**config.mk**
```make
export PLATFORM = asap7
export DESIGN_NAME = load_store_unit
export DESIGN_NICKNAME = d
export VERILOG_FILES = /design/src/rtl/load_store_unit.sv
export SDC_FILE = /design/constraint.sdc
export NUM_CORES = 1
export LEC_CHECK = 0
export ABC_AREA = 0
export BUFFER_PORTS_ARGS = -buffer_cell BUFx2_ASAP7_75t_R
export CAP_MARGIN = 5
export CORE_MARGIN = 1
export CORE_UTILIZATION = 49
export CORNER = WC
export DETAILED_ROUTE_END_ITERATION = 8
export PLACE_DENSITY = 0.74
export SLEW_MARGIN = 20
export SYNTH_ARGS = -nofsm -noshare
export SYNTH_HDL_FRONTEND = slang
export SYNTH_SLANG_ARGS = --single-unit
```
**constraint.sdc**
```tcl
# times in ps, capacitances in fF
create_clock -name clk -period 490 [get_ports clk]
set_input_delay 73.5 -clock clk [delete_from_list [all_inputs] [get_ports clk]]
set_output_delay 73.5 -clock clk [all_outputs]
set_load 1 [all_outputs]
```
**src/rtl/load_store_unit.sv**
```systemverilog
// RV32I load/store stage: decodes size and alignment, steers byte lanes onto a
// word-wide req/ack memory port, and extends load results.
module load_store_unit #(
  parameter int unsigned TIMEOUT_CYCLES = 16
) (
  input  logic        clk,
  input  logic        reset,
  input  logic        start,
  input  logic        is_store,
  input  logic [2:0]  funct3,
  input  logic [31:0] addr,
  input  logic [31:0] store_data,
  output logic        busy,
  output logic        done,
  output logic [31:0] load_data,
  output logic        fault,
  output logic [1:0]  fault_cause,
  output logic        mem_req,
  output logic        mem_we,
  output logic [31:0] mem_addr,
  output logic [3:0]  mem_wmask,
  output logic [31:0] mem_wdata,
  input  logic        mem_ack,
  input  logic [31:0] mem_rdata
);

  localparam logic [1:0] IDLE = 2'd0;
  localparam logic [1:0] REQ  = 2'd1;
  localparam logic [1:0] DONE = 2'd2;

  localparam logic [7:0] TIMEOUT_LAST = 8'(TIMEOUT_CYCLES - 32'd1);

  logic [1:0]  state_r;
  logic [7:0]  cnt_r;
  logic        is_store_r;
  logic [2:0]  funct3_r;
  logic [1:0]  addr_lo_r;

  logic        illegal_s;
  logic        misaligned_s;
  logic [3:0]  wmask_s;
  logic [31:0] wdata_s;
  logic [7:0]  byte_s;
  logic [15:0] half_s;
  logic [31:0] load_ext_s;

  // Request-side decode: legality, alignment and write-lane steering.
  always_comb begin
    illegal_s    = 1'b0;
    misaligned_s = 1'b0;
    wmask_s      = 4'b0000;
    wdata_s      = 32'h0000_0000;

    case (funct3)
      3'b000, 3'b001, 3'b010: illegal_s = 1'b0;
      3'b100, 3'b101:         illegal_s = is_store;
      default:                illegal_s = 1'b1;
    endcase

    case (funct3[1:0])
      2'b01:   misaligned_s = addr[0];
      2'b10:   misaligned_s = (addr[1:0] != 2'b00);
      default: misaligned_s = 1'b0;
    endcase

    if (is_store) begin
      case (funct3[1:0])
        2'b00: begin
          wmask_s = 4'b0001 << addr[1:0];
          wdata_s = {4{store_data[7:0]}};
        end
        2'b01: begin
          wmask_s = addr[1] ? 4'b1100 : 4'b0011;
          wdata_s = {2{store_data[15:0]}};
        end
        default: begin
          wmask_s = 4'b1111;
          wdata_s = store_data;
        end
      endcase
    end else begin
      wmask_s = 4'b0000;
      wdata_s = 32'h0000_0000;
    end
  end

  // Response-side lane extraction and sign/zero extension of the read word.
  always_comb begin
    byte_s     = mem_rdata[{addr_lo_r, 3'b000} +: 8];
    half_s     = mem_rdata[{addr_lo_r[1], 4'b0000} +: 16];
    load_ext_s = mem_rdata;
    case (funct3_r)
      3'b000:  load_ext_s = {{24{byte_s[7]}}, byte_s};
      3'b001:  load_ext_s = {{16{half_s[15]}}, half_s};
      3'b100:  load_ext_s = {24'h00_0000, byte_s};
      3'b101:  load_ext_s = {16'h0000, half_s};
      default: load_ext_s = mem_rdata;
    endcase
  end

  // Access sequencer: all outputs are registered here.
  always_ff @(posedge clk) begin
    if (reset) begin
      state_r     <= IDLE;
      cnt_r       <= 8'd0;
      is_store_r  <= 1'b0;
      funct3_r    <= 3'b000;
      addr_lo_r   <= 2'b00;
      busy        <= 1'b0;
      done        <= 1'b0;
      load_data   <= 32'h0000_0000;
      fault       <= 1'b0;
      fault_cause <= 2'b00;
      mem_req     <= 1'b0;
      mem_we      <= 1'b0;
      mem_addr    <= 32'h0000_0000;
      mem_wmask   <= 4'b0000;
      mem_wdata   <= 32'h0000_0000;
    end else begin
      case (state_r)
        IDLE: begin
          done        <= 1'b0;
          fault       <= 1'b0;
          fault_cause <= 2'b00;
          busy        <= 1'b0;
          if (start) begin
            is_store_r <= is_store;
            funct3_r   <= funct3;
            addr_lo_r  <= addr[1:0];
            busy       <= 1'b1;
            if (illegal_s || misaligned_s) begin
              // Faults complete immediately without touching memory.
              state_r     <= DONE;
              done        <= 1'b1;
              fault       <= 1'b1;
              fault_cause <= illegal_s ? 2'b10 : 2'b01;
              if (!is_store) begin
                load_data <= 32'h0000_0000;
              end
            end else begin
              state_r   <= REQ;
              cnt_r     <= 8'd0;
              mem_req   <= 1'b1;
              mem_we    <= is_store;
              mem_addr  <= {addr[31:2], 2'b00};
              mem_wmask <= wmask_s;
              mem_wdata <= wdata_s;
            end
          end
        end
        REQ: begin
          if (mem_ack) begin
            state_r   <= DONE;
            done      <= 1'b1;
            mem_req   <= 1'b0;
            mem_we    <= 1'b0;
            mem_wmask <= 4'b0000;
            if (!is_store_r) begin
              load_data <= load_ext_s;
            end
          end else if (cnt_r == TIMEOUT_LAST) begin
            state_r     <= DONE;
            done        <= 1'b1;
            fault       <= 1'b1;
            fault_cause <= 2'b11;
            mem_req     <= 1'b0;
            mem_we      <= 1'b0;
            mem_wmask   <= 4'b0000;
            if (!is_store_r) begin
              load_data <= 32'h0000_0000;
            end
          end else begin
            cnt_r <= cnt_r + 8'd1;
          end
        end
        DONE: begin
          state_r     <= IDLE;
          cnt_r       <= 8'd0;
          busy        <= 1'b0;
          done        <= 1'b0;
          fault       <= 1'b0;
          fault_cause <= 2'b00;
        end
        default: begin
          state_r     <= IDLE;
          cnt_r       <= 8'd0;
          busy        <= 1'b0;
          done        <= 1'b0;
          fault       <= 1'b0;
          fault_cause <= 2'b00;
          mem_req     <= 1'b0;
          mem_we      <= 1'b0;
          mem_wmask   <= 4'b0000;
        end
      endcase
    end
  end

endmodule

```
==> results by group <==
Status
  – Outcome: completed

Final layout
  – Fillers: 1048
  – Nets@finish: 1070
  – Share of cells above drive strength 1: 0.469
  – P&R area growth vs syn: 18.6%
  – Diodes inserted: 0
  – Non-filler instance count after layout: 1081
  – Multi-input gate area: 45.2 sq um
  – Register area: 35.3 sq um

Global route
  – Vias in the first global route: 6809
  – Largest net degree at the start of global routing: 59
  – GRT M3 Usage: 0.184
  – First-pass GRT wire length: 3390 um
  – Gr usage total: 0.101
  – GRT busiest layer: M2
  – Grt total ovfl: 0
  – Grt M2 use: 0.225
  – GR Layer Usage M4: 0.0510

Pwr
  – LEAKAGE: 1520 nW
  – Pwr/cell area: 6060 nW/um^2
  – Worst vdd ir: 2580 uV

Route
  – Via-per-instance ratio: 6.72
  – Routed Antenna Nets: 0
  – Vias: 7262
  – Final wirelength: 2130 um
  – Drt first pass iters: 3
  – First DRT Iteration DRCs: 134
  – WL/cell: 1.97 um
  – DRC violation count after routing: 0

Die
  – Die width: 16.1 um
  – Die area: 258 sq um
  – Core area: 193 sq um
  – Initial Util: 0.502
  – # rows: 51
  – DIE HEIGHT: 16.1 um
  – Top Ports: 211

Logic synthesis
  – Post-synth top area share: 0.365
  – Mapped Cells: 831
  – Synth Register Bits: 121
  – Area contributors post-synth: DFFHQNx1, BUFx2, OA211x2
  – Area leader, netlist: DFFHQNx1
  – Primary FF master, synth: DFFHQNx1
  – Cell variety after synth: 31
  – Asr flop ratio synth: 0
  – Synth warn: 1
  – Commonest cells in the netlist: INVx1, DFFHQNx1, BUFx2
  – Post-Syn Area: 96.8 sq um
  – Mean Syn Cell Area: 0.116 sq um
  – Count leader, synth: INVx1
  – Part of the Yosys area used for sequential elements: 0.365

STA
  – Tmin final: 448 ps
  – Setup TNS: 0 ps
  – Worst Clk Skew: 7.37 ps
  – Fin. Hold Viols: 0
  – Final number of setup-violating endpoints: 0
  – Max-slew violation count: 0
  – Final period utilization: 0.914
  – Unrepaired setup endpoints after global routing: no
  – Maximum clock frequency: 2.23 GHz
  – Slew @ Worst Pin: 209 ps
  – Slew margin rel.: 0.347

Clocking
  – CTS resizes: 0
  – Num CTS Buffers: 17
  – Clk sink count: 121
  – Clk slew on worst S/H paths: 21 ps
  – CTS tree: done
  – Clock insertion delay at the later pin of the skew report: 121 ps
  – Root Driver: BUFx4
  – H-tree levels: 4
  – Bufs on Longest Clock Path: 2
  – Hold buffers post-CTS: 0
  – Setup Fix Bufs, Post-CTS: 0

Hold path
  – Hold endpoint: mem_wdata[25]
  – Worst Hold Class: in2reg
  – HP Start: store_data[25]
  – Hold path depth: 4

Setup path
  – CP endpoint kind: flop
  – R2r endpoint: load_data[23]
  – Critical path fanouts, max: 8
  – R2R setup slack: 42 ps
  – Worst setup path class: reg2reg
  – Critical Path Start Type: flop
  – CP Data Required Time: 596 ps
  – WP data arrival: 553 ps
  – Worst r2r src: cnt_r[1]
  – R2R cell count: 6

Placement
  – Number of I/O port buffers: 208
  – Detailed Place HPWL: 1650 um
  – Routability cong.: 0.586
  – Placed Instances: 1049

Run
  – Max cap viols: 0
routing by layer:
metal / vias to the layer above / routed length [um]
M6: 0 / 0
M2: 3712 / 808
M1: 2954 / -
M7: - / 0
M4: 112 / 259
M3: 484 / 949
M5: 0 / 109
kinds of logic (layout without fill, tap and decap cells):
logic type | Yosys count | count (layout) | share of synthesized area
flip-flops | 121 | 121 | 0.365
AO/OA/AOI/OAI | 270 | 270 | 0.322
other | 1 | 2 | 0.000452
AND/OR/NAND/NOR | 156 | 156 | 0.145
buffers and inverters | 283 | 430 | 0.168
worst max-delay path: stages (launching register included):
cell and delay (ps):
DFFHQNx1 92, OR4x2 94, OA31x2 53, AOI221x1 31, AO21x2 70, BUFx3 64
OAI22x1 27
sequential cells by signal (all words and copies together) (netlist names), 2 cells and up:
name / cells
addr_lo_r: 2
cnt_r: 8
fault_cause: 2
funct3_r: 3
load_data: 32
mem_addr: 30
mem_wdata: 32
mem_wmask: 4
state_r: 2
cell type report:
cell class,count,share of cell area
multi-input combinational,426,0.394
sequential,121,0.308
timing repair buffer,232,0.152
inverter,166,0.0634
clock buffer,28,0.0532
tap,102,0.0259
clock inverter,4,0.00305
tie,2,0.000762
worst max path at each step:
stage                     cells after the start       endpoint       from  slack [ps]
after detailed placement                      7  load_data[23]  funct3[0]          34
after floorplan                               7  load_data[10]   cnt_r[2]          37
after global placement                        7  load_data[22]  funct3[0]          40
after CTS                                     6  load_data[23]   cnt_r[1]          44
final                                         6  load_data[23]   cnt_r[1]          42
after global routing                          6  load_data[24]   cnt_r[1]          31
per-stage QoR:
step                total power [mW]   util  area [sq um]  setup WS (ps)  hold WS (ps)
floorplan                      0.372      -          96.8           37.0          74.3
global placement               0.397  0.562           108           39.6          76.2
detailed placement             0.397  0.562           108           33.7          76.6
CTS                            0.699  0.596           115           43.9          4.33
global route                   0.713  0.596           115           30.7          1.42
finish                         0.695  0.596           115           42.3          8.92
placed cells by master (no fill, tap or decap), drive strengths merged, types with 14 or more instances in the layout:
cell type and count:
BUF 260, INV 170, DFFHQN 121, OA211 70, AO21 63, OA21 55, NAND2 43, OR2 34
OAI22 32, AND2 27, AND3 14, OR4 14
power by group:
part           internal (mW)  switching, mW
Sequential             0.250        0.00676
Combinational         0.0665         0.0650
Clock                  0.208         0.0970
Note: power is estimated with default switching activity, not from simulation.
